This run uses the IHP SG13G2 PDK with a modified .lib file. The gates' delay, capacitance and power values were changed, so the results differ from those of the original IHP SG13G2. The other PDK files (.lef, .gds, wire RC) are unchanged.

===== src/rtl/alu_issue_unit_if.sv =====
// Instruction, ALU and writeback signal bundle for alu_issue_unit.
// The slave modport is the issue unit's view; master is the surrounding pipeline/ALU view.
interface alu_issue_unit_if;
  logic        instr_valid;
  logic        instr_ready;
  logic [31:0] instr;
  logic [31:0] rs_data;
  logic [31:0] rt_data;
  logic [31:0] alu_source1;
  logic [31:0] alu_source2;
  logic [5:0]  alu_operation;
  logic [4:0]  alu_shamt;
  logic [31:0] alu_result;
  logic        alu_zero;
  logic        alu_carry;
  logic        wb_valid;
  logic        wb_ready;
  logic [31:0] wb_result;
  logic        wb_zero;
  logic        wb_carry;
  logic [4:0]  wb_dest;
  logic        wb_illegal;

  modport slave (
    input  instr_valid, instr, rs_data, rt_data, alu_result, alu_zero, alu_carry, wb_ready,
    output instr_ready, alu_source1, alu_source2, alu_operation, alu_shamt,
           wb_valid, wb_result, wb_zero, wb_carry, wb_dest, wb_illegal
  );

  modport master (
    output instr_valid, instr, rs_data, rt_data, alu_result, alu_zero, alu_carry, wb_ready,
    input  instr_ready, alu_source1, alu_source2, alu_operation, alu_shamt,
           wb_valid, wb_result, wb_zero, wb_carry, wb_dest, wb_illegal
  );
endinterface


===== src/rtl/alu_issue_unit.sv =====
// Execute-stage sequencer: decodes MIPS op/funct into ALU codes, drives the ALU,
// captures its result and hands a packet to writeback; counts retired packets.
module alu_issue_unit #(
  parameter int CNT_W = 16
) (
  input  logic             clk,
  input  logic             rst_n,
  alu_issue_unit_if.slave  bus,
  output logic [CNT_W-1:0] done_count
);

  typedef enum logic [1:0] {IDLE = 2'd0, EXEC = 2'd1, HOLD = 2'd2} state_t;

  state_t      state_r, state_nx_s;
  logic        instr_ready_s, accept_s, retire_s;
  logic        dec_legal_s;
  logic [5:0]  dec_op_s;
  logic [31:0] dec_src1_s, dec_src2_s;
  logic [4:0]  dec_shamt_s, dec_dest_s;

  logic [31:0] alu_source1_r, alu_source2_r, wb_result_r;
  logic [5:0]  alu_operation_r;
  logic [4:0]  alu_shamt_r, dest_pend_r, wb_dest_r;
  logic        wb_valid_r, wb_zero_r, wb_carry_r, wb_illegal_r;
  logic [CNT_W-1:0] done_count_r;

  // Instruction decode into ALU operation and operand selection
  always_comb begin
    dec_legal_s = 1'b1;
    dec_op_s    = 6'd0;
    dec_src1_s  = bus.rs_data;
    dec_src2_s  = bus.rt_data;
    dec_shamt_s = bus.instr[10:6];
    dec_dest_s  = bus.instr[15:11];
    if (bus.instr[31:26] == 6'h00) begin
      case (bus.instr[5:0])
        6'h20, 6'h21: dec_op_s = 6'd27;
        6'h22, 6'h23: dec_op_s = 6'd28;
        6'h02: begin
          dec_op_s   = 6'd29;
          dec_src1_s = bus.rt_data;
          dec_src2_s = 32'd0;
        end
        6'h00: begin
          dec_op_s   = 6'd30;
          dec_src1_s = bus.rt_data;
          dec_src2_s = 32'd0;
        end
        6'h26:   dec_op_s = 6'd31;
        6'h24:   dec_op_s = 6'd32;
        default: dec_legal_s = 1'b0;
      endcase
    end else begin
      dec_shamt_s = 5'd0;
      dec_dest_s  = bus.instr[20:16];
      case (bus.instr[31:26])
        6'h08: begin
          dec_op_s   = 6'd27;
          dec_src2_s = {{16{bus.instr[15]}}, bus.instr[15:0]};
        end
        6'h0C: begin
          dec_op_s   = 6'd32;
          dec_src2_s = {16'd0, bus.instr[15:0]};
        end
        6'h0E: begin
          dec_op_s   = 6'd31;
          dec_src2_s = {16'd0, bus.instr[15:0]};
        end
        default: dec_legal_s = 1'b0;
      endcase
    end
  end

  // Next-state and instruction-ready logic; illegal instructions bypass EXEC
  always_comb begin
    instr_ready_s = 1'b0;
    state_nx_s    = state_r;
    case (state_r)
      IDLE: begin
        instr_ready_s = 1'b1;
        if (bus.instr_valid) begin
          state_nx_s = dec_legal_s ? EXEC : HOLD;
        end else begin
          state_nx_s = IDLE;
        end
      end
      EXEC: state_nx_s = HOLD;
      HOLD: begin
        instr_ready_s = bus.wb_ready;
        if (bus.wb_ready && bus.instr_valid) begin
          state_nx_s = dec_legal_s ? EXEC : HOLD;
        end else if (bus.wb_ready) begin
          state_nx_s = IDLE;
        end else begin
          state_nx_s = HOLD;
        end
      end
      default: state_nx_s = IDLE;
    endcase
  end

  assign accept_s = bus.instr_valid & instr_ready_s;
  assign retire_s = (state_r == HOLD) & bus.wb_ready;

  // State, ALU drive, writeback packet and retire counter registers
  always_ff @(posedge clk or negedge rst_n) begin
    if (!rst_n) begin
      state_r         <= IDLE;
      alu_source1_r   <= 32'd0;
      alu_source2_r   <= 32'd0;
      alu_operation_r <= 6'd0;
      alu_shamt_r     <= 5'd0;
      dest_pend_r     <= 5'd0;
      wb_valid_r      <= 1'b0;
      wb_result_r     <= 32'd0;
      wb_zero_r       <= 1'b0;
      wb_carry_r      <= 1'b0;
      wb_dest_r       <= 5'd0;
      wb_illegal_r    <= 1'b0;
      done_count_r    <= {CNT_W{1'b0}};
    end else begin
      state_r <= state_nx_s;
      if (accept_s && dec_legal_s) begin
        alu_source1_r   <= dec_src1_s;
        alu_source2_r   <= dec_src2_s;
        alu_operation_r <= dec_op_s;
        alu_shamt_r     <= dec_shamt_s;
        dest_pend_r     <= dec_dest_s;
      end
      if (state_r == EXEC) begin
        wb_valid_r   <= 1'b1;
        wb_result_r  <= bus.alu_result;
        wb_zero_r    <= bus.alu_zero;
        wb_carry_r   <= bus.alu_carry;
        wb_dest_r    <= dest_pend_r;
        wb_illegal_r <= 1'b0;
      end else if (accept_s && !dec_legal_s) begin
        wb_valid_r   <= 1'b1;
        wb_result_r  <= 32'd0;
        wb_zero_r    <= 1'b0;
        wb_carry_r   <= 1'b0;
        wb_dest_r    <= 5'd0;
        wb_illegal_r <= 1'b1;
      end else if (retire_s) begin
        wb_valid_r <= 1'b0;
      end
      if (retire_s && (done_count_r != {CNT_W{1'b1}})) begin
        done_count_r <= done_count_r + {{(CNT_W-1){1'b0}}, 1'b1};
      end
    end
  end

  assign bus.instr_ready   = instr_ready_s;
  assign bus.alu_source1   = alu_source1_r;
  assign bus.alu_source2   = alu_source2_r;
  assign bus.alu_operation = alu_operation_r;
  assign bus.alu_shamt     = alu_shamt_r;
  assign bus.wb_valid      = wb_valid_r;
  assign bus.wb_result     = wb_result_r;
  assign bus.wb_zero       = wb_zero_r;
  assign bus.wb_carry      = wb_carry_r;
  assign bus.wb_dest       = wb_dest_r;
  assign bus.wb_illegal    = wb_illegal_r;
  assign done_count        = done_count_r;

endmodule

===== src/flat_wrapper.sv =====
// flat-port wrapper written by rule: the top's interface ports become plain ports
module alu_issue_unit_flat 
#(
  parameter int CNT_W = 16
)
  (clk, rst_n, done_count, bus_instr_valid, bus_instr, bus_rs_data, bus_rt_data, bus_alu_result, bus_alu_zero, bus_alu_carry, bus_wb_ready, bus_instr_ready, bus_alu_source1, bus_alu_source2, bus_alu_operation, bus_alu_shamt, bus_wb_valid, bus_wb_result, bus_wb_zero, bus_wb_carry, bus_wb_dest, bus_wb_illegal);
  alu_issue_unit_if bus_i ();
  input  logic clk;
  input  logic rst_n;
  output logic [CNT_W-1:0] done_count;
  input wire logic [$bits(bus_i.instr_valid)-1:0] bus_instr_valid;
  input wire logic [$bits(bus_i.instr)-1:0] bus_instr;
  input wire logic [$bits(bus_i.rs_data)-1:0] bus_rs_data;
  input wire logic [$bits(bus_i.rt_data)-1:0] bus_rt_data;
  input wire logic [$bits(bus_i.alu_result)-1:0] bus_alu_result;
  input wire logic [$bits(bus_i.alu_zero)-1:0] bus_alu_zero;
  input wire logic [$bits(bus_i.alu_carry)-1:0] bus_alu_carry;
  input wire logic [$bits(bus_i.wb_ready)-1:0] bus_wb_ready;
  output wire logic [$bits(bus_i.instr_ready)-1:0] bus_instr_ready;
  output wire logic [$bits(bus_i.alu_source1)-1:0] bus_alu_source1;
  output wire logic [$bits(bus_i.alu_source2)-1:0] bus_alu_source2;
  output wire logic [$bits(bus_i.alu_operation)-1:0] bus_alu_operation;
  output wire logic [$bits(bus_i.alu_shamt)-1:0] bus_alu_shamt;
  output wire logic [$bits(bus_i.wb_valid)-1:0] bus_wb_valid;
  output wire logic [$bits(bus_i.wb_result)-1:0] bus_wb_result;
  output wire logic [$bits(bus_i.wb_zero)-1:0] bus_wb_zero;
  output wire logic [$bits(bus_i.wb_carry)-1:0] bus_wb_carry;
  output wire logic [$bits(bus_i.wb_dest)-1:0] bus_wb_dest;
  output wire logic [$bits(bus_i.wb_illegal)-1:0] bus_wb_illegal;
  assign bus_i.instr_valid = bus_instr_valid;
  assign bus_i.instr = bus_instr;
  assign bus_i.rs_data = bus_rs_data;
  assign bus_i.rt_data = bus_rt_data;
  assign bus_i.alu_result = bus_alu_result;
  assign bus_i.alu_zero = bus_alu_zero;
  assign bus_i.alu_carry = bus_alu_carry;
  assign bus_i.wb_ready = bus_wb_ready;
  assign bus_instr_ready = bus_i.instr_ready;
  assign bus_alu_source1 = bus_i.alu_source1;
  assign bus_alu_source2 = bus_i.alu_source2;
  assign bus_alu_operation = bus_i.alu_operation;
  assign bus_alu_shamt = bus_i.alu_shamt;
  assign bus_wb_valid = bus_i.wb_valid;
  assign bus_wb_result = bus_i.wb_result;
  assign bus_wb_zero = bus_i.wb_zero;
  assign bus_wb_carry = bus_i.wb_carry;
  assign bus_wb_dest = bus_i.wb_dest;
  assign bus_wb_illegal = bus_i.wb_illegal;
  alu_issue_unit #(.CNT_W(CNT_W)) u_core (.clk(clk), .rst_n(rst_n), .bus(bus_i), .done_count(done_count));
endmodule

===== config.mk =====
export PLATFORM = ihp-sg13g2
export DESIGN_NAME = alu_issue_unit_flat
export DESIGN_NICKNAME = d
export VERILOG_FILES = /design/src/rtl/alu_issue_unit_if.sv /design/src/rtl/alu_issue_unit.sv /design/src/flat_wrapper.sv
export SDC_FILE = /design/constraint.sdc
export NUM_CORES = 1
export LEC_CHECK = 0
export BUFFER_PORTS_ARGS = -buffer_cell sg13g2_buf_1
export CAP_MARGIN = 15
export CORE_MARGIN = 20
export CORE_UTILIZATION = 52
export CTS_BUF_LIST = sg13g2_buf_8
export CTS_CLUSTER_SIZE = 7
export DETAILED_ROUTE_END_ITERATION = 8
export LIB_FILES = /design/modified/sg13g2_stdcell_typ_1p20V_25C.lib
export PLACE_DENSITY_LB_ADDON = 0.1
export SYNTH_ARGS = -nofsm -noshare
export SYNTH_HDL_FRONTEND = slang
export SYNTH_SLANG_ARGS = --single-unit

===== constraint.sdc =====
create_clock -name clk -period 1.4 [get_ports clk]
set_input_delay 0.07 -clock clk [delete_from_list [all_inputs] [get_ports clk]]
set_output_delay 0.07 -clock clk [all_outputs]
set_load 0.01 [all_outputs]

===== ihp-sg13g2_excerpts/config.mk =====
# Some lines of ihp-sg13g2/config.mk
# A value set with ?= is a default, which the design's own settings replace.
export DONT_USE_CELLS += \
sg13g2_lgcp_1 \
sg13g2_sighold \
sg13g2_slgcp_1 \
sg13g2_dfrbp_2
export IO_PLACER_V ?= Metal2
export IO_PLACER_H ?= Metal3
export CORE_MARGIN ?= 17.5
export PLACE_DENSITY ?= 0.65
export MIN_ROUTING_LAYER    ?= Metal2
export MAX_ROUTING_LAYER    ?= Metal5

===== ihp-sg13g2_excerpts/tech.lef =====
# Some lines of ihp-sg13g2/lef/sg13g2_tech.lef
LAYER Metal1
  TYPE ROUTING ;
  DIRECTION HORIZONTAL ;
  PITCH 0.42 ;
  WIDTH 0.16 ;
END Metal1
LAYER Metal2
  TYPE ROUTING ;
  DIRECTION VERTICAL ;
  PITCH 0.48 ;
  WIDTH 0.20 ;
END Metal2
LAYER Metal3
  TYPE ROUTING ;
  DIRECTION HORIZONTAL ;
  PITCH 0.42 ;
  WIDTH 0.20 ;
END Metal3
LAYER Metal4
  TYPE ROUTING ;
  DIRECTION VERTICAL ;
  PITCH 0.48 ;
  WIDTH 0.20 ;
END Metal4
LAYER Metal5
  TYPE ROUTING ;
  DIRECTION HORIZONTAL ;
  PITCH 0.42 ;
  WIDTH 0.20 ;
END Metal5
# Some lines of ihp-sg13g2/lef/sg13g2_stdcell.lef
SITE CoreSite
  CLASS CORE ;
  SIZE 0.48 BY 3.78 ;
END CoreSite

===== ihp-sg13g2_excerpts/setRC.tcl =====
# Some lines of ihp-sg13g2/setRC.tcl
# Resistance in kohm and capacitance in pF, per um of wire. Final timing uses extracted values instead.
set_layer_rc -layer Metal2 -resistance 2.53519E-03 -capacitance 1.69121E-04
set_layer_rc -layer Metal3 -resistance 1.54329E-03 -capacitance 1.82832E-04
set_layer_rc -layer Metal4 -resistance 6.31424E-04 -capacitance 1.66454E-04
set_layer_rc -layer Metal5 -resistance 6.84051E-04 -capacitance 8.57431E-05
set_wire_rc -signal -resistance 2.07259E-03 -capacitance 1.73072E-04
set_wire_rc -clock -resistance 2.48603E-03 -capacitance 1.44812E-04

===== ihp-sg13g2_excerpts/modified/cells.lib =====
/* modified .lib: these are not the original PDK's values */
/* Excerpt of the modified library that the flow read. It holds, for a selection of cell families,
   the type with the most total area after synthesis of the first run. It also covers part of the
   worst setup path after layout of the first run. Delay tables are given for some arcs of that
   path, cut to the rows and columns near its slews and loads. Where several tables fit an arc's
   edges, the slowest sets its delay; tables that set no delay on this path are left out. The other
   tables are samples, cut to their first index points. Other cells, attributes and tables are
   omitted. */
/* /design/modified/sg13g2_stdcell_typ_1p20V_25C.lib (modified) */
library (sg13g2_stdcell_typ_1p20V_25C) {
  delay_model : table_lookup;
  capacitive_load_unit (1,pf);
  leakage_power_unit : "1pW";
  time_unit : "1ns";
  voltage_unit : "1V";
  input_threshold_pct_fall : 50;
  input_threshold_pct_rise : 50;
  nom_voltage : 1.2;
  output_threshold_pct_fall : 50;
  output_threshold_pct_rise : 50;
  slew_lower_threshold_pct_fall : 20;
  slew_lower_threshold_pct_rise : 20;
  slew_upper_threshold_pct_fall : 80;
  slew_upper_threshold_pct_rise : 80;
  power_lut_template (POWER_7x7ds1) {
    variable_1 : input_transition_time;
    variable_2 : total_output_net_capacitance;
  }
  lu_table_template (TIMING_DELAY_7x7ds1) {
    variable_1 : input_net_transition;
    variable_2 : total_output_net_capacitance;
  }
  power_lut_template (passive_POWER_7x1ds1) {
    variable_1 : input_transition_time;
  }
  cell (sg13g2_a21o_1) {
    area : 12.7008;
    cell_leakage_power : 205.785;
    pin (X) {
      direction : "output";
      function : "((A1*A2)+B1)";
      max_capacitance : 0.3;
      timing () {
        related_pin : "A1";
        timing_sense : positive_unate;
        timing_type : combinational;
        cell_rise (TIMING_DELAY_7x7ds1) {
          index_1 ("0.0186, 0.0966, 0.174");
          index_2 ("0.001, 0.0234, 0.039");
          values ( \
            "0.0767303, 0.143887, 0.185699", \
            "0.110811, 0.178086, 0.219878", \
            "0.134964, 0.203306, 0.24513" \
          );
        }
      }
      internal_power () {
        related_pin : "B1";
        rise_power (POWER_7x7ds1) {
          index_1 ("0.0186, 0.0966, 0.174");
          index_2 ("0.001, 0.0234");
          values ( \
            "0.00503578, 0.00537108", \
            "0.00474892, 0.00503348", \
            "0.00475462, 0.00494413" \
          );
        }
      }
    }
    pin (A1) {
      direction : "input";
      capacitance : 0.00198383;
      rise_capacitance : 0.00197829;
      fall_capacitance : 0.00198939;
    }
    pin (A2) {
      direction : "input";
      capacitance : 0.00204936;
      rise_capacitance : 0.00208151;
      fall_capacitance : 0.00201719;
    }
    pin (B1) {
      direction : "input";
      capacitance : 0.00192109;
      rise_capacitance : 0.00196805;
      fall_capacitance : 0.00187414;
    }
  }
  cell (sg13g2_and2_1) {
    area : 9.072;
    cell_leakage_power : 244.946;
    pin (X) {
      direction : "output";
      function : "(A*B)";
      max_capacitance : 0.3;
      timing () {
        related_pin : "B";
        timing_sense : positive_unate;
        timing_type : combinational;
        cell_rise (TIMING_DELAY_7x7ds1) {
          index_1 ("0.0186, 0.0966");
          index_2 ("0.001, 0.0234");
          values ( \
            "0.0566915, 0.111766", \
            "0.0814256, 0.137131" \
          );
        }
      }
    }
    pin (A) {
      direction : "input";
      capacitance : 0.00261884;
      rise_capacitance : 0.0026207;
      fall_capacitance : 0.00261696;
    }
    pin (B) {
      direction : "input";
      capacitance : 0.0026122;
      rise_capacitance : 0.00266718;
      fall_capacitance : 0.00255722;
    }
  }
  cell (sg13g2_buf_1) {
    area : 7.2576;
    pin (X) {
      direction : "output";
      function : "A";
      max_capacitance : 0.3;
      timing () {
        related_pin : "A";
        timing_sense : positive_unate;
        timing_type : combinational;
        cell_rise (TIMING_DELAY_7x7ds1) {
          index_1 ("0.0186, 0.0966, 0.174");
          index_2 ("0.0234, 0.039");
          values ( \
            "0.118774, 0.163658", \
            "0.153705, 0.198661", \
            "0.175902, 0.220773" \
          );
        }
      }
    }
    pin (A) {
      direction : "input";
      capacitance : 0.00156174;
      rise_capacitance : 0.00158198;
      fall_capacitance : 0.00154149;
    }
  }
  cell (sg13g2_buf_16) {
    area : 45.36;
    cell_leakage_power : 1233;
    pin (X) {
      direction : "output";
      function : "A";
      max_capacitance : 4.8;
    }
    pin (A) {
      direction : "input";
      capacitance : 0.0117644;
      rise_capacitance : 0.0119617;
      fall_capacitance : 0.0115672;
    }
  }
  cell (sg13g2_dfrbpq_1) {
    area : 48.9888;
    cell_leakage_power : 439.044;
    pin (Q) {
      direction : "output";
      function : "IQ";
      max_capacitance : 0.3;
      timing () {
        related_pin : "CLK";
        timing_sense : non_unate;
        timing_type : rising_edge;
        cell_fall (TIMING_DELAY_7x7ds1) {
          index_1 ("0.0186, 0.0966, 0.174");
          index_2 ("0.001, 0.0234");
          values ( \
            "0.128057, 0.173568", \
            "0.159272, 0.204888", \
            "0.180257, 0.225849" \
          );
        }
      }
    }
    pin (CLK) {
      direction : "input";
      capacitance : 0.00204956;
      rise_capacitance : 0.00219732;
      fall_capacitance : 0.00187718;
      internal_power () {
        rise_power (passive_POWER_7x1ds1) {
          index_1 ("0.0186, 0.0966, 0.174");
          values ( \
            "0.00894791, 0.00863501, 0.00865639" \
          );
        }
      }
    }
    pin (D) {
      direction : "input";
      capacitance : 0.00105052;
      rise_capacitance : 0.00104305;
      fall_capacitance : 0.00105799;
    }
    pin (RESET_B) {
      direction : "input";
      capacitance : 0.00376413;
      rise_capacitance : 0.00377148;
      fall_capacitance : 0.003758;
    }
    ff (IQ,IQN) {
      clear : "RESET_B'";
      clocked_on : "CLK";
      next_state : "D";
    }
  }
  cell (sg13g2_inv_16) {
    area : 34.4736;
    cell_leakage_power : 886.644;
    pin (Y) {
      direction : "output";
      function : "!(A)";
      max_capacitance : 4.8;
      timing () {
        related_pin : "A";
        timing_sense : negative_unate;
        timing_type : combinational;
        cell_rise (TIMING_DELAY_7x7ds1) {
          index_1 ("0.0186, 0.0966");
          index_2 ("0.001, 0.3744, 0.624");
          values ( \
            "0.0125483, 0.0583429, 0.087116", \
            "0.0220319, 0.0861703, 0.116001" \
          );
        }
      }
    }
    pin (A) {
      direction : "input";
      capacitance : 0.0444114;
      rise_capacitance : 0.0452008;
      fall_capacitance : 0.0436219;
    }
  }
  cell (sg13g2_mux2_1) {
    area : 18.144;
    cell_leakage_power : 275.9;
    pin (X) {
      direction : "output";
      function : "(!S*A0)+(S*A1)";
      max_capacitance : 0.3;
      timing () {
        related_pin : "S";
        timing_sense : negative_unate;
        timing_type : combinational;
        when : "(A0 * !A1)";
        cell_fall (TIMING_DELAY_7x7ds1) {
          index_1 ("0.0966, 0.174");
          index_2 ("0.001, 0.0234");
          values ( \
            "0.190911, 0.264177", \
            "0.214525, 0.28766" \
          );
        }
      }
      internal_power () {
        related_pin : "S";
        rise_power (POWER_7x7ds1) {
          index_1 ("0.0186, 0.0966");
          index_2 ("0.001, 0.0234, 0.039");
          values ( \
            "0.00671681, 0.00699845, 0.0070188", \
            "0.00664922, 0.00691658, 0.0069598" \
          );
        }
      }
    }
    pin (A0) {
      direction : "input";
      capacitance : 0.00219663;
      rise_capacitance : 0.00223018;
      fall_capacitance : 0.00216308;
    }
    pin (A1) {
      direction : "input";
      capacitance : 0.00227884;
      rise_capacitance : 0.00231225;
      fall_capacitance : 0.00224543;
    }
    pin (S) {
      direction : "input";
      capacitance : 0.00398974;
      rise_capacitance : 0.00402631;
      fall_capacitance : 0.00395318;
    }
  }
  cell (sg13g2_nand2_1) {
    area : 7.2576;
    cell_leakage_power : 77.1833;
    pin (Y) {
      direction : "output";
      function : "!(A*B)";
      max_capacitance : 0.3;
    }
    pin (A) {
      direction : "input";
      capacitance : 0.00199129;
      rise_capacitance : 0.00202007;
      fall_capacitance : 0.00196251;
    }
    pin (B) {
      direction : "input";
      capacitance : 0.0020549;
      rise_capacitance : 0.00213626;
      fall_capacitance : 0.00197354;
    }
  }
  cell (sg13g2_nand2b_1) {
    area : 9.072;
    pin (Y) {
      direction : "output";
      function : "!(!A_N*B)";
      max_capacitance : 0.3;
      timing () {
        related_pin : "B";
        timing_sense : negative_unate;
        timing_type : combinational;
        cell_fall (TIMING_DELAY_7x7ds1) {
          index_1 ("0.0186, 0.0966");
          index_2 ("0.001, 0.0234, 0.039");
          values ( \
            "0.0408838, 0.143106, 0.212179", \
            "0.0660626, 0.181403, 0.251475" \
          );
        }
      }
    }
    pin (A_N) {
      direction : "input";
      capacitance : 0.0015471;
      rise_capacitance : 0.00156775;
      fall_capacitance : 0.00152646;
    }
    pin (B) {
      direction : "input";
      capacitance : 0.00208751;
      rise_capacitance : 0.00216916;
      fall_capacitance : 0.00200586;
    }
  }
  cell (sg13g2_nor2_1) {
    area : 7.2576;
    cell_leakage_power : 83.7527;
    pin (Y) {
      direction : "output";
      function : "!(A+B)";
      max_capacitance : 0.3;
      timing () {
        related_pin : "B";
        timing_sense : negative_unate;
        timing_type : combinational;
        cell_rise (TIMING_DELAY_7x7ds1) {
          index_1 ("0.0186, 0.0966, 0.174");
          index_2 ("0.001, 0.0234");
          values ( \
            "0.0272916, 0.129271", \
            "0.0449051, 0.156455", \
            "0.0544191, 0.182066" \
          );
        }
      }
    }
    pin (A) {
      direction : "input";
      capacitance : 0.00240214;
      rise_capacitance : 0.00237962;
      fall_capacitance : 0.00242465;
    }
    pin (B) {
      direction : "input";
      capacitance : 0.00230606;
      rise_capacitance : 0.00236429;
      fall_capacitance : 0.00224782;
    }
  }
  cell (sg13g2_o21ai_1) {
    area : 9.072;
    cell_leakage_power : 217.821;
    pin (Y) {
      direction : "output";
      function : "!((A1+A2)*B1)";
      max_capacitance : 0.3;
      timing () {
        related_pin : "A1";
        timing_sense : negative_unate;
        timing_type : combinational;
        cell_rise (TIMING_DELAY_7x7ds1) {
          index_1 ("0.0186, 0.0966");
          index_2 ("0.001, 0.0234, 0.039");
          values ( \
            "0.0581521, 0.194555, 0.287956", \
            "0.082953, 0.222748, 0.316395" \
          );
        }
      }
    }
    pin (A1) {
      direction : "input";
      capacitance : 0.00259609;
      rise_capacitance : 0.00266742;
      fall_capacitance : 0.00252477;
    }
    pin (A2) {
      direction : "input";
      capacitance : 0.00257226;
      rise_capacitance : 0.00271621;
      fall_capacitance : 0.00242832;
    }
    pin (B1) {
      direction : "input";
      capacitance : 0.00247142;
      rise_capacitance : 0.00254071;
      fall_capacitance : 0.00240212;
    }
  }
  cell (sg13g2_or4_1) {
    area : 14.5152;
    cell_leakage_power : 163.824;
    pin (X) {
      direction : "output";
      function : "(A+B+C+D)";
      max_capacitance : 0.3;
      timing () {
        related_pin : "A";
        timing_sense : positive_unate;
        timing_type : combinational;
        cell_rise (TIMING_DELAY_7x7ds1) {
          index_1 ("0.0186, 0.0966");
          index_2 ("0.001, 0.0234");
          values ( \
            "0.0506625, 0.102893", \
            "0.0829725, 0.135089" \
          );
        }
      }
    }
    pin (A) {
      direction : "input";
      capacitance : 0.00188913;
      rise_capacitance : 0.00189874;
      fall_capacitance : 0.00187952;
    }
    pin (B) {
      direction : "input";
      capacitance : 0.00182292;
      rise_capacitance : 0.00184854;
      fall_capacitance : 0.0017973;
    }
    pin (C) {
      direction : "input";
      capacitance : 0.001799;
      rise_capacitance : 0.00183622;
      fall_capacitance : 0.0017618;
    }
    pin (D) {
      direction : "input";
      capacitance : 0.00173907;
      rise_capacitance : 0.0018152;
      fall_capacitance : 0.00166295;
    }
  }
  cell (sg13g2_xnor2_1) {
    area : 14.5152;
    cell_leakage_power : 177.238;
    pin (Y) {
      direction : "output";
      function : "!(A^B)";
      max_capacitance : 0.3;
      timing () {
        related_pin : "A";
        timing_sense : non_unate;
        timing_type : combinational;
        cell_rise (TIMING_DELAY_7x7ds1) {
          index_1 ("0.0186, 0.0966");
          index_2 ("0.001, 0.0234, 0.039");
          values ( \
            "0.0495005, 0.169638, 0.251476", \
            "0.0745634, 0.198911, 0.28108" \
          );
        }
      }
    }
    pin (A) {
      direction : "input";
      capacitance : 0.00483474;
      rise_capacitance : 0.00486328;
      fall_capacitance : 0.0048062;
    }
    pin (B) {
      direction : "input";
      capacitance : 0.00437595;
      rise_capacitance : 0.00439426;
      fall_capacitance : 0.00435763;
    }
  }
}

Results with the modified .lib:
* Word-level counts from Yosys, hierarchy flattened
Index checks and enable logic that the tools add are counted.
** Storage, ports and cells
- Flip-flop bits (word level) :: 139
- Latch bits :: 0
- Memory bits (writable) :: 0
- Bits in read-only memories :: 0
- Bits of input ports :: 134
- Output and inout bits :: 133
- Logic and storage cells :: 76
- Memories kept :: 0
** Operators by class
- $add $sub $neg :: 1
- Multiply operators :: 0
- Divide/modulo/power cells :: 0
- Magnitude comparators :: 0
- Equal/unequal tests :: 13
- Shifts and indexed selects :: 0
- Muxes and demuxes :: 31
- Bitwise operators :: 2
- Reduce and logical (&&, ||, !) cells :: 16
** Operator list (count)
- 32-bit 2-to-1 mux :: 6
- 32-bit case mux with 2 select lines :: 1
- 6-bit == test, second input constant :: 6
- 6-bit case mux with 6 select lines :: 1
- 5-bit 2-to-1 mux :: 4
- 6-bit by 4-bit == test with 1-bit output, second input constant :: 3
- 6-bit case mux with 3 select lines :: 1
- 16-bit by 1-bit adder with 16-bit output, second input constant :: 1
- 16-bit != test, second input constant :: 1
- 6-bit logical NOT :: 2
- 1-bit 2-to-1 mux :: 11
- 2-bit 2-to-1 mux :: 4
- 2-bit OR reduction :: 4
- 8-bit OR reduction :: 1
- 6-bit by 2-bit == test with 1-bit output, second input constant :: 1
- 6-bit 2-to-1 mux :: 1
- 2-bit case mux with 3 select lines :: 1
- 1-bit logical AND :: 4
- 3-bit nonzero test :: 1
- 3-bit OR reduction :: 1
- 1-bit bitwise AND :: 2
- 2-bit by 1-bit == test with 1-bit output, second input constant :: 1
- 2-bit == test, second input constant :: 1
- 2-bit logical NOT :: 1
- other kinds (3) :: 3

* Logic depth before layout (Yosys ltp)
Gate-level depths: netlist of the first run.
- Word-level depth :: 8
- Mapped depth :: 10

* Least setup slack after synthesis of the first run
OpenSTA, ideal clock, no wires.
- Kind :: input-to-reg
- Start point :: input port bus_instr[27]
- End point :: register u_core.alu_operation_r[0], in the netlist u_core.bus.alu_operation[0]
- Setup time :: 0.102 ns
- Arrival :: 0.888 ns
- Data required time :: 1.298 ns
- Slack :: 0.410 ns
- Stages on the path :: 9
- Buffers on the path :: 3
- Path through :: buf_8 > or4_1 > nor2_2 > a21oi_2 > nand2b_1 > buf_8 > inv_16 > buf_16 > mux2_1
** Between the ends
- Word-level cells in the longest chain between the ends :: 5
- Elaborated cells between the ends (all ways) :: 10
- Classes of those cells :: eq/ne: 3; mux: 4; reduce/logical: 3
** RTL lines
- start, declared :: line flat_wrapper.sv:12 : input wire logic [$bits(bus_i.instr)-1:0] bus_instr;
- 6-bit by 4-bit == test with 1-bit output :: line alu_issue_unit.sv:56 : case (bus.instr[31:26])
- 3-bit OR reduction (no line)
- 1-bit 2-to-1 mux :: line alu_issue_unit.sv:56
- 1-bit 2-to-1 mux :: line alu_issue_unit.sv:35 : if (bus.instr[31:26] == 6'h00) begin
- 1-bit logical AND :: line alu_issue_unit.sv:123 : if (accept_s && dec_legal_s) begin
- end signal, assigned :: line alu_issue_unit.sv:126 : alu_operation_r <= dec_op_s;
- end, declared :: line alu_issue_unit.sv:22 : logic [5:0] alu_operation_r;
Several ways; a longest one is shown, not always the timed one.
A chain may end at the register's enable or synchronous reset.

* Worst setup path after layout of the first run
- Start point :: register u_core.state_r[1]
- End point :: register u_core.alu_source1_r[23], in the netlist u_core.bus.alu_source1[23]
** Between the ends
- Word-level cells in the longest chain between the ends :: 4
- Elaborated cells between the ends (all ways) :: 5
- Classes of those cells :: eq/ne: 1; mux: 1; bitwise: 1; reduce/logical: 2
** RTL lines
- start, declared :: line alu_issue_unit.sv:14 : state_t state_r, state_nx_s;
- start signal, assigned :: line alu_issue_unit.sv:122 : state_r <= state_nx_s;
- 2-bit == test or 2-bit logical NOT (tied branches) :: line alu_issue_unit.sv:78 : case (state_r)
- 1-bit case mux with 2 select lines * :: line alu_issue_unit.sv:78
- 1-bit bitwise AND * :: line alu_issue_unit.sv:102 : assign accept_s = bus.instr_valid & instr_ready_s;
- 1-bit logical AND * :: line alu_issue_unit.sv:123
- end signal, assigned :: line alu_issue_unit.sv:124 : alu_source1_r <= dec_src1_s;
- end, declared :: line alu_issue_unit.sv:21 : logic [31:0] alu_source1_r, alu_source2_r, wb_result_r;
Mark *: on every way between the ends. The rest lies on a longest branch, timed or not.

* Cells and area after synthesis of the first run, for the excerpt's cell types
** Instances and area
- dfrbpq_1 :: count 138, area of all instances 6760.5 um^2
- mux2_1 :: count 99, area of all instances 1796.3 um^2
- a21o_1 :: count 42, area of all instances 533.4 um^2
- o21ai_1 :: count 54, area of all instances 489.9 um^2
- and2_1 :: count 50, area of all instances 453.6 um^2
- buf_16 :: count 9, area of all instances 408.2 um^2
- nand2_1 :: count 44, area of all instances 319.3 um^2
- buf_1 :: count 22, area of all instances 159.7 um^2
- nor2_1 :: count 12, area of all instances 87.1 um^2
- xnor2_1 :: count 6, area of all instances 87.1 um^2
- nand2b_1 :: count 5, area of all instances 45.4 um^2
- inv_16 :: count 1, area of all instances 34.5 um^2
- or4_1 :: count 2, area of all instances 29.0 um^2
- other types (19) :: count 97, area of all instances 1079.6 um^2
- all cells :: count 581, area of all instances 12283.5 um^2

* Slew, load and delay along the final worst setup path of the first run
Loads are pin plus wire capacitance. Wire resistance can move a delay away from a plain table lookup.
** Start of the path
- Kind :: reg-to-reg
- Clock arrival at the launching flip-flop :: 0.2793 ns
** Arc by arc
- dfrbpq_1 :: pins CLK->Q, edges rise->fall, input wire delay 0.0000 ns, slew at the input 0.0228 ns, fanout 5, output load 0.0158 pF, cell delay 0.1596 ns
- nor2b_1 :: pins B_N->Y, edges fall->fall, input wire delay 0.0001 ns, slew at the input 0.0468 ns, fanout 2, output load 0.0080 pF, cell delay 0.0677 ns
- nor2_1 :: pins B->Y, edges fall->rise, input wire delay 0.0001 ns, slew at the input 0.0313 ns, fanout 3, output load 0.0132 pF, cell delay 0.0863 ns
- and2_1 :: pins B->X, edges rise->rise, input wire delay 0.0001 ns, slew at the input 0.0953 ns, fanout 3, output load 0.0148 pF, cell delay 0.1154 ns
- nand2b_1 :: pins B->Y, edges rise->fall, input wire delay 0.0002 ns, slew at the input 0.0573 ns, fanout 1, output load 0.0029 pF, cell delay 0.0625 ns
- buf_2 :: pins A->X, edges fall->fall, input wire delay 0.0000 ns, slew at the input 0.0378 ns, fanout 3, output load 0.0498 pF, cell delay 0.1389 ns
- inv_16 :: pins A->Y, edges fall->rise, input wire delay 0.0005 ns, slew at the input 0.0878 ns, fanout 8, output load 0.0466 pF, cell delay 0.0284 ns
- buf_1 :: pins A->X, edges rise->rise, input wire delay 0.0002 ns, slew at the input 0.0213 ns, fanout 6, output load 0.0286 pF, cell delay 0.1348 ns
- buf_1 :: pins A->X, edges rise->rise, input wire delay 0.0002 ns, slew at the input 0.1260 ns, fanout 4, output load 0.0264 pF, cell delay 0.1706 ns
- mux2_1 :: pins S->X, edges rise->fall, input wire delay 0.0004 ns, slew at the input 0.1175 ns, fanout 1, output load 0.0060 pF, cell delay 0.2137 ns
** End of the path
- Arrival :: 1.4590 ns
- Data required time :: 1.5805 ns
- Slack :: 0.1215 ns

Results with the modified .lib:
==> out/metrics.csv, run 1 <==
metric,value,unit
wl_metal2,15900,um
syn_nets,715,
p_clk_frac,0.371,
drv_fanout,1,
cts_resized,0,
final_cells,979,
synth_seq_area_share,0.550,
critPathLaunchType,register,
layout.nets,1105,
die_w,194,um
viasPerCell,5.73,
cts_hold_buf,43,
vias,5605,
grt_max_degree,17,
numPortBuffers,261,
crit_arrival,1.46,ns
power_switching_share,0.181,
grt_pass1_wl,44100,um
hold_depth,3,
worstSetupPathType,reg -> reg,
routed_wl,29700,um
wire_per_inst,30.3,um
design.core.area,22600,um^2
worst_pin_slew,0.340,ns
power_frac_seq,0.519,
synth_area_per_cell,21.1,um^2
period_needed,1.28,ns
slew_violations,0,
worst-path-buf-inv,4,
power_density,625,nW/um^2
cts_root_buf,buf_8,
rsz0062_at_grt,false,
synth_flop_cell,dfrbpq_1,
finalSetupTns,0,ns
antenna_found_initial,0,
p_int,8.11,mW
power_leakage,620,nW
htreeDepth,5,
setup_ws,0.122,ns
dieArea,37500,um^2
pre_cts_slack,0.0320,ns
final_util,0.703,
route.metal3.wl,13400,um
vdd_drop_max,0.00678,V
synth_cell_types,32,
drv_cap,0,
hold_class,in -> reg,
cts_buffers,49,
core.rowCount,39,
worstPathCellList,nor2b_1 > nor2_1 > and2_1 > nand2b_1 > buf_2 > inv_16 > buf_1 > buf_1 > mux2_1,
dp_cells,876,
taps,0,
netlist_instances,581,
yosys_warnings,1,
status,finished with violations,
critical_path_peak_fanout,8,
drtIter0Drc,233,
overflow,0,
p_comb_frac,0.111,
slew_headroom,0.864,
antenna_cells,0,
cp_top_family,buffers and inverters,
ys_ff_latch,138,
post-dp-hpwl,23300,um
clock_skew,0.00514,ns
clkSinkCount,138,
io_pins,267,
ant_nets,0,
required,1.58,ns
hold_viol_final,0,
grt_usage,0.106,
dr_wl_metal4,453,um
crit_top_cell,buf_1,
netlist_area,12300,um^2
finalCritPeriodShare,0.913,
drc,0,
critPathMaxStageDelay,0.21,ns
max_freq,0.782,GHz
worst-path-stages,9,
insertion_delay,0.28,ns
drive_above_1_share,0.0705,
firstDrtPassIters,4,
synthToLayoutAreaGrowth,29.1,%
first_global_vias,6043,
p_switching,1.79,mW
cts_setup_buffers,0,
start_util,0.544,
cts_buffer_depth,3,
cts.clk_slew.worst_paths,0.02,ns
globalplace.congestion,0.620,
finalSetupViolCount,0,
dieHeight,194,um
violations,fanout limit,
ff2ff_path_depth,9,
cts_tree,built,
crit_path_end_kind,register,
slowest_stage,mux2_1,
==> area by class of cell <==
cell class	instances	area, um^2
multi-input cells	387	4580
flip-flops and latches	138	6760
fillers	1009	6720
clock buffers	49	1160
repair buffers	388	3240
inverters	7	67.1
clock inverters	10	54.4
==> stage by stage <==
| step | instance area (um^2) | power [mW] | hold WS, ns |
|---|---|---|---|
| floorplan | 12300 | 5.60 | 0.151 |
| CTS | 15800 | 9.96 | 0.00107 |
| finish | 15900 | 9.91 | 0.00772 |
| detailed placement | 13900 | 6.21 | 0.225 |
| global route | 15900 | 10.3 | 0.00248 |
| global placement | 13900 | 6.16 | 0.218 |
==> power by group through the flow <==
stage | clock, mW | sequential [mW] | combinational [mW]
floorplan | 0 | 5.23 | 0.376
detailed placement | 0 | 5.16 | 1.04
global route | 3.90 | 5.18 | 1.23
finish | 3.67 | 5.14 | 1.10
CTS | 3.70 | 5.14 | 1.12
global placement | 0 | 5.15 | 1.02
==> cells by family after synthesis <==
| kind of cell | share of synthesized area |
|---|---|
| AND/OR/NAND/NOR | 0.109 |
| buffers and inverters | 0.0765 |
| flip-flops | 0.550 |
| XOR/XNOR | 0.0106 |
| multiplexers | 0.146 |
| AO/OA/AOI/OAI | 0.108 |
==> synth_stat cells, types with 3 or more instances <==
cell	instances	share of area
buf_1	22	0.013
xor2_1	3	0.0035
o21ai_1	54	0.040
a21o_1	42	0.043
nand3_1	11	0.0081
xnor2_1	6	0.0071
nand2b_1	5	0.0037
nor3_1	4	0.0030
mux2_1	99	0.15
nand2_1	44	0.026
buf_16	9	0.033
a21oi_2	3	0.0035
buf_2	7	0.0052
dfrbpq_1	138	0.55
buf_8	9	0.017
nor2b_1	6	0.0044
inv_1	6	0.0027
nor2_1	12	0.0071
a21oi_1	28	0.021
and2_1	50	0.037
nand4_1	6	0.0053
==> registers in the layout, summed over array words and instances, names as in the netlist <==
| register | count |
|---|---|
| u_core.bus.alu_operation | 5 |
| u_core.bus.alu_shamt | 5 |
| u_core.bus.alu_source1 | 32 |
| u_core.bus.alu_source2 | 32 |
| u_core.bus.wb_carry | 1 |
| u_core.bus.wb_dest | 5 |
| u_core.bus.wb_illegal | 1 |
| u_core.bus.wb_result | 32 |
| u_core.bus.wb_valid | 1 |
| u_core.bus.wb_zero | 1 |
| u_core.dest_pend_r | 5 |
| u_core.done_count | 16 |
| u_core.state_r | 2 |
==> path summary, 6_finish.rpt <==
kind                                        from                    endpoint  slack, ns
max                            u_core.state_r[1]  u_core.bus.alu_source1[23]       0.12
max in group asynchronous                  rst_n       u_core.done_count[13]       0.83
min in group asynchronous                  rst_n       u_core.dest_pend_r[1]       0.21
max reg2reg                    u_core.state_r[1]  u_core.bus.alu_source1[23]       0.12
min reg2reg                u_core.bus.wb_illegal       u_core.bus.wb_illegal       0.23
min                              bus_rt_data[31]  u_core.bus.alu_source2[31]      0.008
==> layer usage <==
| layer | up-vias | global-route usage | share of wire |
|---|---|---|---|
| Metal4 | 0 | 0.00156 | 0.015 |
| Metal5 | - | 0 | 0 |
| Metal1 | 2927 | - | - |
| Metal3 | 95 | 0.168 | 0.45 |
| Metal2 | 2583 | 0.264 | 0.53 |
==> worst reg2reg max path, delay by kind of cell, from the launching register on <==
kind / cells / stage delay [ns]
buffers and inverters: 4 / 0.47
and+or+nand+nor: 4 / 0.34
muxes: 1 / 0.21
DFF: 1 / 0.16
==> layout by cell type (no fill, tap or decap) <==
cell type,n
xor2_1,3
nand2_2,1
nand4_1,6
nor2_1,12
buf_8,49
o21ai_1,54
dlygate4sd3_1,44
a21oi_2,3
inv_16,1
nor4_1,2
nor3_1,4
xnor2_1,6
buf_1,332
or2_1,1
and4_1,1
nand3b_1,2
or4_1,2
a21o_1,42
nand2_1,44
inv_1,16
dfrbpq_1,138
nor2b_1,6
nand3_1,11
mux2_1,99
nor2_2,2
nand2b_1,5
nor3_2,1
a21oi_1,28
buf_2,12
and2_1,50
and3_1,2
(Power assumes the default switching activity.)
==> run 2, diff against run 1 <==
--- a/config.mk
+++ b/config.mk
@@ -5,10 +5,9 @@
 export SDC_FILE = /design/constraint.sdc
 export NUM_CORES = 1
 export LEC_CHECK = 0
-export BUFFER_PORTS_ARGS = -buffer_cell sg13g2_buf_1
+export BUFFER_PORTS_ARGS = -buffer_cell sg13g2_buf_2
 export CAP_MARGIN = 15
-export CORE_MARGIN = 20
-export CORE_UTILIZATION = 52
+export CORE_UTILIZATION = 47
 export CTS_BUF_LIST = sg13g2_buf_8
 export CTS_CLUSTER_SIZE = 7
 export DETAILED_ROUTE_END_ITERATION = 8
==> constraint.sdc (replaced) <==
create_clock -name clk -period 1.1 [get_ports clk]
set_input_delay 0.055 -clock clk [delete_from_list [all_inputs] [get_ports clk]]
set_output_delay 0.055 -clock clk [all_outputs]
set_load 0.01 [all_outputs]
Results with the modified .lib:
==> run 2 against run 1 <==
Effect of this change:
- the flow still finishes with violations (fanout limit)
- flip-flop and latch count did not move
- fmax is 25% higher
- wire length grew 2.6%
- critical endpoint is now u_core.bus.alu_shamt[0]
- largest power group unchanged
==> out/metrics.csv, run 2 (synthesis results as in run 1) <==
metric,value,unit,change
crit_path_end_kind,register,,
critPathLaunchType,register,,
power_density,763,nW/um^2,+22%
final_cell_area,16800,um^2,+6.2%
drv_fanout,1,,unchanged
period_needed,1.02,ns,-0.259 ns
wire_per_inst,29.8,um,-1.9%
grt_pass1_wl,45300,um,+2.6%
critical_path_peak_fanout,8,,unchanged
worstSetupPathType,reg -> reg,,
drtIter0Drc,291,,+25%
core.rowCount,42,,+7.7%
required,1.28,ns,-0.30 ns
cts_buffers,49,,unchanged
hold_viol_final,0,,unchanged
firstDrtPassIters,4,,unchanged
drv_cap,0,,unchanged
clkSinkCount,138,,unchanged
dr_wl_metal4,486,um,+7.3%
routed_wl,30500,um,+2.6%
rsz0062_at_grt,true,,
final_common_cell,buf_2,,
max_freq,0.981,GHz,+25%
worst_pin_slew,0.249,ns,-0.0918 ns
finalSetupTns,0,ns,unchanged
synthToLayoutAreaGrowth,37.1,%,
htreeDepth,5,,unchanged
violations,fanout limit,,
insertion_delay,0.29,ns,about the same
clock_skew,0.0129,ns,+0.00776 ns
dpl_cell_area,14700,um^2,+5.3%
layout.nets,1150,,+4.1%
cts.clk_slew.worst_paths,0.02,ns,about the same
globalplace.congestion,0.624,,+0.60%
grt_usage,0.104,,-0.00207
slew_violations,0,,unchanged
cts_tree,built,,
taps,0,,unchanged
die_w,197,um,+1.5%
drive_above_1_share,0.334,,+0.264
drc,0,,unchanged
final_cell_mix,"buf_2 (278), dfrbpq_1 (138), mux2_1 (99)",,
post-dp-hpwl,24000,um,+2.8%
vdd_drop_max,0.00699,V,+3.0%
highest_layer,Metal4,,
dieArea,38700,um^2,+3.1%
setup_ws,0.0803,ns,-0.0412 ns
dieHeight,197,um,+1.5%
wl_metal2,15800,um,-0.62%
finalCritPeriodShare,0.927,,+0.0138
slew_headroom,0.901,,+0.0366
vias,5694,,+1.6%
pre_cts_slack,-0.101,ns,-0.133 ns
grt_max_degree,17,,unchanged
antenna_cells,0,,unchanged
total_power,12.8,mW,+30%
status,finished with violations,,
antenna_found_initial,0,,unchanged
viasPerCell,5.56,,-2.9%
hold_class,in -> reg,,
cts_root_buf,buf_8,,
design.core.area,25600,um^2,+13%
io_pins,267,,unchanged
route.metal3.wl,14200,um,+6.3%
overflow,0,,unchanged
first_global_vias,6199,,+2.6%
start_util,0.480,,-0.0644
finalSetupViolCount,0,,unchanged
power_leakage,799,nW,+29%
crit_arrival,1.20,ns,-0.26 ns
numPortBuffers,261,,unchanged
cts_buffer_depth,3,,unchanged
ant_nets,0,,unchanged
-- run 2: cell count changes in the layout (fill, tap and decap cells not counted), sizes merged --
| cell | delta |
|---|---|
| buf | +34 |
| dlygate4sd3 | +11 |
-- run 2: layout make-up --
class	instances	area [um^2]
Sequential cell	138	6760
Clock inverter	10	54.4
Multi-Input combinational cell	387	4580
Fill cell	1214	8760
Timing Repair Buffer	433	4220
Clock buffer	49	1160
Inverter	7	67.1
-- run 2: final timing paths --
kind	slack [ns]	to	cells past startpoint	start
max in group asynchronous	0.61	u_core.bus.wb_result[1]	3	rst_n
hold / removal	0.04	u_core.bus.alu_shamt[1]	3	bus_instr[7]
setup reg to reg	0.08	u_core.bus.alu_shamt[0]	8	u_core.state_r[1]
setup / recovery	0.08	u_core.bus.alu_shamt[0]	8	u_core.state_r[1]
hold reg to reg	0.23	u_core.bus.wb_illegal	2	u_core.bus.wb_illegal
min in group asynchronous	0.17	u_core.bus.alu_source2[9]	2	rst_n
-- run 2: power breakdown --
| part | switching [mW] | internal [mW] |
|---|---|---|
| registers | 0.265 | 6.28 |
| clock network | 1.31 | 3.36 |
| logic | 0.713 | 0.911 |
| total | 2.29 | 10.6 |
-- run 2: stage by stage --
stage | utilization | hold WS, ns | std cells
after global routing | 0.658 | 0.00166 | 1024
after global placement | 0.573 | 0.218 | 910
after CTS | 0.653 | 0.0107 | 1021
final | 0.658 | 0.0409 | 1024
after detailed placement | 0.573 | 0.226 | 910
after floorplan | - | 0.136 | 581
-- run 2: worst max-delay path, stage by stage (launching register included) --
cell,delay (ns)
dfrbpq_1,0.14
nor2b_1,0.06
nor2_1,0.05
and2_1,0.09
nand2b_1,0.06
buf_4,0.11
inv_16,0.02
buf_1,0.17
mux2_1,0.22
-- run 2: metal layers --
layer | up-vias | global-route usage
Metal5 | - | 0
Metal4 | 0 | 0
Metal3 | 86 | 0.169
Metal2 | 2612 | 0.255
Metal1 | 2996 | -
-- run 2: timing repair --
item                                   CTS  global route
gates resized for setup                  0            14
setup buffers                            0             0
setup endpoints to repair                0            66
hold buffers                            52             3
endpoints found under the hold margin   51             3
